[src/rtl/core_ctrl_fsm_pkg.sv]
// Shared opcode, funct3, state and mux-select encodings for the
// PhilosophyV multi-cycle control sequencer.
package core_ctrl_fsm_pkg;

  localparam logic [6:0] OP_LUI     = 7'b0110111;
  localparam logic [6:0] OP_AUIPC   = 7'b0010111;
  localparam logic [6:0] OP_JAL     = 7'b1101111;
  localparam logic [6:0] OP_JALR    = 7'b1100111;
  localparam logic [6:0] OP_BRANCH  = 7'b1100011;
  localparam logic [6:0] OP_LOAD    = 7'b0000011;
  localparam logic [6:0] OP_STORE   = 7'b0100011;
  localparam logic [6:0] OP_ALU_IMM = 7'b0010011;
  localparam logic [6:0] OP_ALU_REG = 7'b0110011;

  localparam logic [2:0] F3_BEQ  = 3'b000;
  localparam logic [2:0] F3_BNE  = 3'b001;
  localparam logic [2:0] F3_BLT  = 3'b100;
  localparam logic [2:0] F3_BGE  = 3'b101;
  localparam logic [2:0] F3_BLTU = 3'b110;
  localparam logic [2:0] F3_BGEU = 3'b111;

  localparam logic [2:0] ST_FETCH   = 3'd0;
  localparam logic [2:0] ST_DECODE  = 3'd1;
  localparam logic [2:0] ST_EXECUTE = 3'd2;
  localparam logic [2:0] ST_MEM     = 3'd3;
  localparam logic [2:0] ST_WB      = 3'd4;
  localparam logic [2:0] ST_HALT    = 3'd5;

  localparam logic [1:0] WB_ALU = 2'b00;
  localparam logic [1:0] WB_MEM = 2'b01;
  localparam logic [1:0] WB_PC4 = 2'b10;

  localparam logic [1:0] PC_PLUS4   = 2'b00;
  localparam logic [1:0] PC_ALU     = 2'b01;
  localparam logic [1:0] PC_ALU_ALN = 2'b10;

  function automatic logic is_legal(input logic [6:0] op);
    logic ok;
    case (op)
      OP_LUI, OP_AUIPC, OP_JAL, OP_JALR,
      OP_BRANCH, OP_LOAD, OP_STORE,
      OP_ALU_IMM, OP_ALU_REG: ok = 1'b1;
      default:                ok = 1'b0;
    endcase
    return ok;
  endfunction

endpackage

[src/rtl/core_ctrl_fsm_branch_resolve.sv]
// Branch condition resolver: funct3 plus comparator flags to taken.
module branch_resolve
  import core_ctrl_fsm_pkg::*;
(
  input  logic [2:0] funct3,
  input  logic       cmp_eq,
  input  logic       cmp_lt,
  input  logic       cmp_ltu,
  output logic       taken
);

  always_comb begin
    taken = 1'b0;
    unique case (funct3)
      F3_BEQ:  taken = cmp_eq;
      F3_BNE:  taken = !cmp_eq;
      F3_BLT:  taken = cmp_lt;
      F3_BGE:  taken = !cmp_lt;
      F3_BLTU: taken = cmp_ltu;
      F3_BGEU: taken = !cmp_ltu;
      default: taken = 1'b0;
    endcase
  end

endmodule

[src/rtl/core_ctrl_fsm.sv]
// Multi-cycle FETCH/DECODE/EXECUTE/MEM/WB sequencer for the
// PhilosophyV RV32I core, with a retired-instruction counter.
module core_ctrl_fsm
  import core_ctrl_fsm_pkg::*;
#(
  parameter int N = 32
) (
  input  logic         clk,
  input  logic         rst,
  input  logic [6:0]   opcode,
  input  logic [2:0]   funct3,
  input  logic         cmp_eq,
  input  logic         cmp_lt,
  input  logic         cmp_ltu,
  output logic         imem_req,
  input  logic         imem_ready,
  output logic         dmem_req,
  output logic         dmem_we,
  input  logic         dmem_ready,
  output logic         ir_load,
  output logic         control_override,
  output logic         alu_a_sel,
  output logic         alu_b_sel,
  output logic [1:0]   wb_sel,
  output logic [1:0]   pc_sel,
  output logic         pc_write,
  output logic         reg_write,
  output logic         retire,
  output logic         illegal_instr,
  output logic [N-1:0] instret
);

  logic [2:0]   state;
  logic [2:0]   state_nxt;
  logic [N-1:0] cnt;
  logic         taken;

  logic is_alu;
  logic is_load;
  logic is_store;
  logic is_jal;
  logic is_jalr;
  logic is_branch;
  logic use_pc_a;
  logic use_imm_b;

  assign is_alu    = (opcode == OP_ALU_REG) || (opcode == OP_ALU_IMM);
  assign is_load   = (opcode == OP_LOAD);
  assign is_store  = (opcode == OP_STORE);
  assign is_jal    = (opcode == OP_JAL);
  assign is_jalr   = (opcode == OP_JALR);
  assign is_branch = (opcode == OP_BRANCH);
  assign use_pc_a  = (opcode == OP_AUIPC) || is_jal || is_branch;
  assign use_imm_b = (opcode != OP_ALU_REG);

  branch_resolve u_branch_resolve (
    .funct3  (funct3),
    .cmp_eq  (cmp_eq),
    .cmp_lt  (cmp_lt),
    .cmp_ltu (cmp_ltu),
    .taken   (taken)
  );

  // No ALU output register: operand selects stay valid from EXECUTE on.
  always_comb begin
    state_nxt        = state;
    imem_req         = 1'b0;
    dmem_req         = 1'b0;
    dmem_we          = 1'b0;
    ir_load          = 1'b0;
    control_override = 1'b0;
    alu_a_sel        = 1'b0;
    alu_b_sel        = 1'b0;
    wb_sel           = WB_ALU;
    pc_sel           = PC_PLUS4;
    pc_write         = 1'b0;
    reg_write        = 1'b0;
    retire           = 1'b0;
    illegal_instr    = 1'b0;
    if (!rst) begin
      case (state)
        ST_FETCH: begin
          imem_req = 1'b1;
          if (imem_ready) begin
            ir_load   = 1'b1;
            state_nxt = ST_DECODE;
          end
        end
        ST_DECODE: begin
          state_nxt = is_legal(opcode) ? ST_EXECUTE : ST_HALT;
        end
        ST_EXECUTE: begin
          control_override = !is_alu;
          alu_a_sel        = use_pc_a;
          alu_b_sel        = use_imm_b;
          if (is_jal)  pc_sel = PC_ALU;
          if (is_jalr) pc_sel = PC_ALU_ALN;
          if (is_branch) begin
            pc_write  = 1'b1;
            pc_sel    = taken ? PC_ALU : PC_PLUS4;
            retire    = 1'b1;
            state_nxt = ST_FETCH;
          end else if (is_load || is_store) begin
            state_nxt = ST_MEM;
          end else begin
            state_nxt = ST_WB;
          end
        end
        ST_MEM: begin
          control_override = 1'b1;
          alu_a_sel        = use_pc_a;
          alu_b_sel        = use_imm_b;
          dmem_req         = 1'b1;
          dmem_we          = is_store;
          if (dmem_ready) begin
            if (is_store) begin
              pc_write  = 1'b1;
              retire    = 1'b1;
              state_nxt = ST_FETCH;
            end else begin
              state_nxt = ST_WB;
            end
          end
        end
        ST_WB: begin
          control_override = !is_alu;
          alu_a_sel        = use_pc_a;
          alu_b_sel        = use_imm_b;
          reg_write        = 1'b1;
          retire           = 1'b1;
          pc_write         = 1'b1;
          if (is_load)             wb_sel = WB_MEM;
          else if (is_jal|is_jalr) wb_sel = WB_PC4;
          if (is_jal)  pc_sel = PC_ALU;
          if (is_jalr) pc_sel = PC_ALU_ALN;
          state_nxt = ST_FETCH;
        end
        ST_HALT: begin
          illegal_instr = 1'b1;
        end
        default: state_nxt = ST_FETCH;
      endcase
    end
  end

  always_ff @(posedge clk) begin
    if (rst) begin
      state <= ST_FETCH;
      cnt   <= '0;
    end else begin
      state <= state_nxt;
      if (retire) cnt <= cnt + 1'b1;
    end
  end

  assign instret = rst ? '0 : cnt;

endmodule

[config.mk]
export PLATFORM = ihp-sg13g2
export DESIGN_NAME = core_ctrl_fsm
export DESIGN_NICKNAME = d
export VERILOG_FILES = /design/src/rtl/core_ctrl_fsm_pkg.sv /design/src/rtl/core_ctrl_fsm_branch_resolve.sv /design/src/rtl/core_ctrl_fsm.sv
export SDC_FILE = /design/constraint.sdc
export NUM_CORES = 1
export LEC_CHECK = 0
export BUFFER_PORTS_ARGS = -buffer_cell sg13g2_buf_4
export CAP_MARGIN = 20
export CORE_MARGIN = 25
export CORE_UTILIZATION = 50
export DETAILED_ROUTE_END_ITERATION = 8
export PLACE_DENSITY = 0.78
export SLEW_MARGIN = 40
export SYNTH_ARGS = -nofsm -noshare
export SYNTH_HDL_FRONTEND = slang
export SYNTH_SLANG_ARGS = --single-unit
[constraint.sdc]
create_clock -name clk -period 1.3 [get_ports clk]
set_clock_uncertainty 0.05 [all_clocks]
set_input_delay 0 -clock clk [delete_from_list [all_inputs] [get_ports clk]]
set_output_delay 0 -clock clk [all_outputs]
set_load 0.02 [all_outputs]
== Word level (Yosys, flattened, before mapping) ==
Index checks and enable logic that the tools add are counted.
Word-level totals
  register bits after elaboration: 35
  output and inout port bits: 47
Cells by class
  add/subtract/negate cells: 1
  eq/ne operators: 22
  muxes and demuxes: 46
  bitwise gates (word level): 2
  reduce and logical (&&, ||, !) cells: 14
Operators by type and width (number)
  32-bit by 1-bit adder with 32-bit output (second input constant): 1
  32-bit 2-to-1 mux: 1
  1-bit 2-to-1 mux: 27
  7-bit by 6-bit equality test with 1-bit output (second input constant): 3
  7-bit equality test (second input constant): 3
  3-bit equality test (second input constant): 6
  3-bit 2-to-1 mux: 6
  3-bit one-hot mux with 5 select lines: 1
  7-bit by 5-bit equality test with 1-bit output (second input constant): 2
  2-bit 2-to-1 mux: 7
  9-bit OR reduction: 1
  7-bit by 2-bit equality test with 1-bit output (second input constant): 1
  7-bit by 6-bit != test with 1-bit output (second input constant): 1
  3-bit by 1-bit equality test with 1-bit output (second input constant): 2
  3-bit by 2-bit equality test with 1-bit output (second input constant): 2
  3-bit zero test: 2
  1-bit one-hot mux with 6 select lines: 1
  1-bit zero test: 4
  1-bit logical OR: 4
  2-bit != test (second input constant): 2
  2-bit one-hot mux with 2 select lines: 1
  1-bit one-hot mux with 3 select lines: 1
  3-bit AND reduction: 1
  3-bit OR reduction: 1
  4 further kinds: 4

== Longest topological paths before layout ==
Gate-level depths: netlist of run 1.
  depth in word-level cells: 7
  depth in mapped cells: 7
  gate-level depth less buffers: 5

== Modules after synthesis ==
A second synthesis of run 1 with hierarchy kept.
Second synthesis, totals
  cell total of the unflattened synthesis: 304
  area, all modules: 4283.8 µm²
By module, submodules not included
  core_ctrl_fsm: instances 1, cells each 299, area an instance 4214.9 µm², seq. area each 1714.6 µm²
  branch_resolve: instances 1, cells each 5, area an instance 68.9 µm², seq. area each 0.0 µm²

== Least setup slack after synthesis of run 1 ==
Ideal clock, no wire load.
  path type: register to register
  from: register state[1]
  to: register cnt[21]
  setup time: 122 ps
  data arrival time: 1183 ps
  data required time: 1128 ps
  slack: -55 ps
  cell stages (with the launch flop): 8
  path buffers: 2
  cells stage by stage: dfrbpq_1 > nor2b_2 > and4_1 > a221oi_1 > buf_2 > buf_2 > nor4_2 > mux2_1
On the way
  cells in the longest elaborated chain, start to end: 3
RTL lines
  start, declared: line core_ctrl_fsm.sv:33  | logic [2:0] state;
  start signal, assigned: line core_ctrl_fsm.sv:151  | state <= state_nxt;
  3-bit equality test or 3-bit by 2-bit equality test with 1-bit output (tied branches): line core_ctrl_fsm.sv:81  | case (state)
  1-bit one-hot mux with 3 select lines (*): line core_ctrl_fsm.sv:81
  1-bit 2-to-1 mux (*): line core_ctrl_fsm.sv:80  | if (!rst) begin
  end signal, assigned: line core_ctrl_fsm.sv:152  | if (retire) cnt <= cnt + 1'b1;
  end, declared: line core_ctrl_fsm.sv:35  | logic [N-1:0] cnt;
Mark *: on every way between the ends. The rest lies on a longest branch, timed or not.
A chain may end at the register's enable or synchronous reset.

== Worst setup path in the final report of run 1 ==
  from: register state[1]
  to: register cnt[4]
The elaborated chain is that of the path after synthesis.

==> qor.csv, run 1 <==
metric,value,unit
status,"finished, final reports clean",
drv_fanout,0,
cp_slowest_cell,dfrbpq_2,
place.gp.congestion,0.4823,
worstPathArrival,1.35,ns
metal3WireLength,4177,um
antenna_found_initial,0,
critPathBufInv,4,
initial_core_util,52.19,%
drt_iter0_drc,165,
combPwrFrac,34.4,%
ys.warnings.count,1,
final.setup.worst_slack,0.0007437,ns
mostFrequentLayoutCells,"buf_4 (73), buf_1 (46), tiehi (35)",
grt_setup_unrepaired,true,
grt_max_degree,9,
peakVddDrop,4.228,mV
rows,24,
max_stage_delay,0.20,ns
drive_above_1_share,27.18,%
period_share,99.94,%
wl_metal4,359,um
path_class,register to register,
multi_input_area,2580,um2
metal4_usage,0.2976,%
drv_cap,0,
final_common_cell,buf_4,
dr.pass1.iters,5,
dpl_worst_slack,-0.03876,ns
fin_nets,483,
layout_min_cycle_time,1.299,ns
crit_family,simple AND/OR/NAND/NOR gates,
nWellTaps,0,
setup.worst_path.end_class,register,
switchingPower,0.8296,mW
dieArea,20710,um2
grt.overflow.total,0,
metal2Wirelength,5862,um
finish.utilization,76.46,%
path_depth,9,
viasPerCell,5.614,
seq_area_frac_synth,38.89,%
rr_worst_depth,9,
wl_per_cell,22.08,um
drv_slew,0,
clockPowerShare,17.1,%
grt.metal3_usage,9.633,%
power.total,3.240,mW
path_max_fanout,8,
yosysTopAreaCell,dfrbpq_1,
cpMostUsedCell,buf_16,
core_area,8448,um2
cts.sinks,35,
p_int,2.411,mW
required,1.35,ns
grt_pass1_vias,2547,
drc,0,
hold_class,primary input to register,
power_density,501.7,nW/um2
path_clk_slew,0.04,ns
finalHoldViolCount,0,
path_cells,nor2b_2 > and4_1 > a221oi_1 > buf_2 > buf_8 > buf_16 > buf_16 > or3_1 > a21oi_2,
power_frac_seq,48.6,%
seqCellArea,1731,um2
syn_area_per_cell,14.18,um2
io-pin-count,64,
fmaxAchievable,769.7,MHz
tns,0,ns
hold_ws,0.01968,ns
swShare,25.60,%
dp_hpwl,8070,um
worst_slew_pin_slew,0.2649,ns
clk_latency,0.22,ns
top_usage_layer,Metal2,
numCtsBuffers,9,
hold_depth,3,
die_w,143.9,um
ant_nets,0,
yosysTopAreaCellShare,38.89,%
n_antenna_cell,0,
setup_viol_count_final,0,
portBuffers,63,
vias,2644,
die_h,143.9,um
synthCells,311,
cts_buffer_depth,2,
grt_use_metal2,18.61,%
root_buffer,buf_4,
slew_headroom,89.43,%
synth_area,4409,um2
htreeDepth,3,
synthDistinctLibCells,31,
cp-start-kind,register,
grt_pass1_wl,15750,um
cellLeakagePower,170.5,nW
synth.area.top_cells,"dfrbpq_1 (39%), nor2b_1 (6.8%), o21ai_1 (5.8%), or3_1 (5.5%), mux2_1 (5.3%)",
area_growth,46.50,%
synth-seq-cells,35,
nFillCells,396,
routed_wirelength,10400,um
cts_tree,done,
track_usage,6.851,%
## cell usage after synthesis, drive strengths merged
library cell / count
or3: 19
a21o: 1
nand2b: 6
a221oi: 3
nand3: 10
nand3b: 4
nor2b: 34
and3: 1
or4: 2
o21ai: 28
mux2: 13
nand2: 15
nor4: 6
and4: 3
nand4: 10
tiehi: 1
and2: 11
or2: 5
dfrbpq: 35
nor3: 16
a22oi: 1
inv: 12
nor2: 29
a21oi: 25
buf: 19
xor2: 2
## metrics by stage
| stage | cells | area (um2) |
|---|---|---|
| 6_report | 471 | 6459 |
| 5_1_grt | 471 | 6459 |
| 3_3_place_gp | 444 | 5900 |
| 3_5_place_dp | 444 | 5900 |
| 4_1_cts | 465 | 6213 |
| 2_1_floorplan | 345 | 4668 |
## cells by family (layout without fill, tap and decap cells)
| family | count (synthesis) | after routing | share of synthesized area (%) |
|---|---|---|---|
| AO/OA/AOI/OAI | 58 | 58 | 12.43 |
| XOR/XNOR | 2 | 2 | 0.6584 |
| buffers and inverters | 31 | 157 | 4.733 |
| multiplexers | 13 | 13 | 5.350 |
| other | 1 | 35 | 0.1646 |
| AND/OR/NAND/NOR | 171 | 171 | 37.78 |
| flip-flops | 35 | 35 | 38.89 |
## area by class of cell
type                            count  share of cell area (%)
Multi-Input combinational cell    244                   39.94
Sequential cell                    35                   26.80
Timing Repair Buffer              129                   25.65
Tie cell                           35                   3.933
Clock buffer                       11                   2.247
Inverter                           12                   1.011
Clock inverter                      5                  0.4213
## power by group through the flow
stage	sequential, mW	clock, mW	combinational [mW]
6_report	1.57	0.553	1.11
4_1_cts	1.56	0.567	0.949
5_1_grt	1.58	0.616	1.20
2_1_floorplan	1.58	0	0.467
3_5_place_dp	1.59	0	0.806
3_3_place_gp	1.58	0	0.789
## worst min-delay path, stage by stage
cell and delay, ns:
buf_4 0.06, o21ai_1 0.12, a221oi_1 0.08
## flip-flops by register name (all words and copies together), names as in the netlist
register  flops
cnt          32
state         3
## final timing paths
check | startpoint | end | slack (ns)
worst max register to register | state[1] | cnt[4] | 0.0007
worst max-delay path | state[1] | cnt[4] | 0.0007
worst min register to register | cnt[13] | cnt[13] | 0.28
worst min-delay path | dmem_ready | state[2] | 0.02
## repair_timing
item,in CTS,in global routing
resized for setup,15,33
pin swaps,6,19
hold buffers,0,0
setup endpoints to repair,17,39
hold endpoints to repair,0,0
setup buffers,5,6
## metal layers
| metal | share of wire, % | vias up |
|---|---|---|
| Metal4 | 3.5 | 0 |
| Metal3 | 40 | 63 |
| Metal1 | - | 1395 |
| Metal2 | 56 | 1186 |
| Metal5 | 0 | - |
Power figures use the tool's default switching activity.
==> inputs of run 2 (changes only) <==
--- a/config.mk
+++ b/config.mk
@@ -11,6 +11,7 @@
 export CORE_UTILIZATION = 50
 export DETAILED_ROUTE_END_ITERATION = 8
 export PLACE_DENSITY = 0.78
+export SETUP_SLACK_MARGIN = 0.05
 export SLEW_MARGIN = 40
 export SYNTH_ARGS = -nofsm -noshare
 export SYNTH_HDL_FRONTEND = slang
==> qor.csv, run 2 (synthesis results as in run 1) <==
metric,value,unit
status,"finished, violations left",
violations,negative setup slack,
path_class,register to register,
io-pin-count,64,
dr.pass1.iters,4,
setup_viol_count_final,21,
cellLeakagePower,158.6,nW
combPwrFrac,39.5,%
routed_wirelength,11320,um
htreeDepth,3,
worstPathArrival,1.38,ns
drt_iter0_drc,154,
dpl_worst_slack,-0.03146,ns
area_growth,54.94,%
grt.metal3_usage,11.66,%
tns,-0.4074,ns
peakVddDrop,3.405,mV
path_clk_slew,0.05,ns
worst_slew_pin_slew,0.2538,ns
die_h,143.9,um
mostFrequentLayoutCells,"buf_4 (71), buf_1 (59), tiehi (35)",
portBuffers,63,
hold_class,primary input to register,
fin_nets,504,
drc,0,
grt_pass1_wl,17380,um
cp-start-kind,register,
ant_nets,0,
max_flop_register,cnt,
drive_above_1_share,27.24,%
switchingPower,0.8954,mW
power_density,515.9,nW/um2
dp_hpwl,8231,um
slew_headroom,89.88,%
drv_cap,0,
fmaxAchievable,749.8,MHz
nFillCells,343,
grt_pass1_vias,2806,
grt_setup_unrepaired,true,
final.setup.worst_slack,-0.03361,ns
r2r_slack,-0.03,ns
place.gp.congestion,0.5533,
grt_max_degree,9,
power_frac_seq,44.6,%
required,1.35,ns
cts_tree,done,
setup.worst_path.end_class,register,
finalHoldViolCount,0,
vias,2747,
wl_per_cell,23.01,um
cts.sinks,35,
period_share,102.6,%
antenna_found_initial,0,
nWellTaps,0,
swShare,25.41,%
largest_register_ff_count,32,
drv_fanout,0,
metal3WireLength,4905,um
metal2Wirelength,5887,um
top_usage_layer,Metal2,
biggestRegsByFlops,"cnt: 32 flops, state: 3 flops",
numCtsBuffers,9,
viasPerCell,5.583,
metal4_usage,0.6180,%
dieArea,20710,um2
initial_core_util,52.19,%
track_usage,7.473,%
path_max_fanout,6,
core_area,8448,um2
rows,24,
n_antenna_cell,0,
wl_metal4,529,um
root_buffer,buf_4,
drv_slew,0,
p_int,2.629,mW
clk_latency,0.23,ns
final_common_cell,buf_4,
grt.overflow.total,0,
die_w,143.9,um
cts_buffer_depth,2,
grt_use_metal2,18.49,%
layout_min_cycle_time,1.334,ns
clockPowerShare,15.9,%
## run 2: critical path, cell delays in order, from the launching register on
cell and delay, ns:
dfrbpq_2 0.19, nor2b_2 0.11, and4_1 0.16, a221oi_1 0.08, buf_2 0.13, buf_4 0.10, buf_16 0.09, buf_8 0.07
or3_1 0.14, a21oi_1 0.07
## run 2: timing repair
action	in CTS	in global routing
setup buffers	16	9
hold buffers	1	0
endpoints found under the hold margin	2	0
pin swaps	26	30
endpoints found under the setup margin	32	54
gates resized for setup	34	34
## run 2: power groups by stage
| stage | Clock [mW] | Combinational [mW] | Sequential [mW] |
|---|---|---|---|
| global route | 0.624 | 1.48 | 1.57 |
| CTS | 0.570 | 1.09 | 1.56 |
| floorplan | 0 | 0.484 | 1.58 |
| finish | 0.562 | 1.39 | 1.57 |
| detailed placement | 0 | 0.797 | 1.58 |
| global placement | 0 | 0.789 | 1.58 |
## run 2: layout make-up
cell class | count | area (um2) | share of cell area [%]
Multi-Input combinational cell | 244 | 2598 | 38.03
Inverter | 12 | 65.32 | 0.9562
Timing Repair Buffer | 150 | 2016 | 29.51
Tie cell | 35 | 254.0 | 3.718
Clock buffer | 11 | 145.2 | 2.125
Clock inverter | 5 | 27.22 | 0.3984
Sequential cell | 35 | 1725 | 25.26
## run 2: per-stage QoR
stage / hold slack, ns / cell area (um2) / instances / util (%) / power, mW
floorplan: 0.01034 / 4692 / 345 / - / 2.065
global placement: 0.1088 / 5935 / 451 / 70.25 / 2.366
detailed placement: 0.1130 / 5935 / 451 / 70.25 / 2.377
CTS: 0.008687 / 6481 / 483 / 76.72 / 3.229
global route: 0.02817 / 6831 / 492 / 80.86 / 3.679
finish: 0.02089 / 6831 / 492 / 80.86 / 3.524
## run 2: per-layer routing
layer | up-vias | share of wire, %
Metal1 | 1435 | -
Metal2 | 1223 | 52
Metal3 | 89 | 43
Metal4 | 0 | 4.7
Metal5 | - | 0
## run 2: path summary, 6_finish.rpt
check	from	end	cells after the start
setup reg to reg	state[1]	cnt[30]	9
setup / recovery	state[1]	cnt[30]	9
hold / removal	dmem_ready	state[0]	4
hold reg to reg	cnt[31]	cnt[31]	2
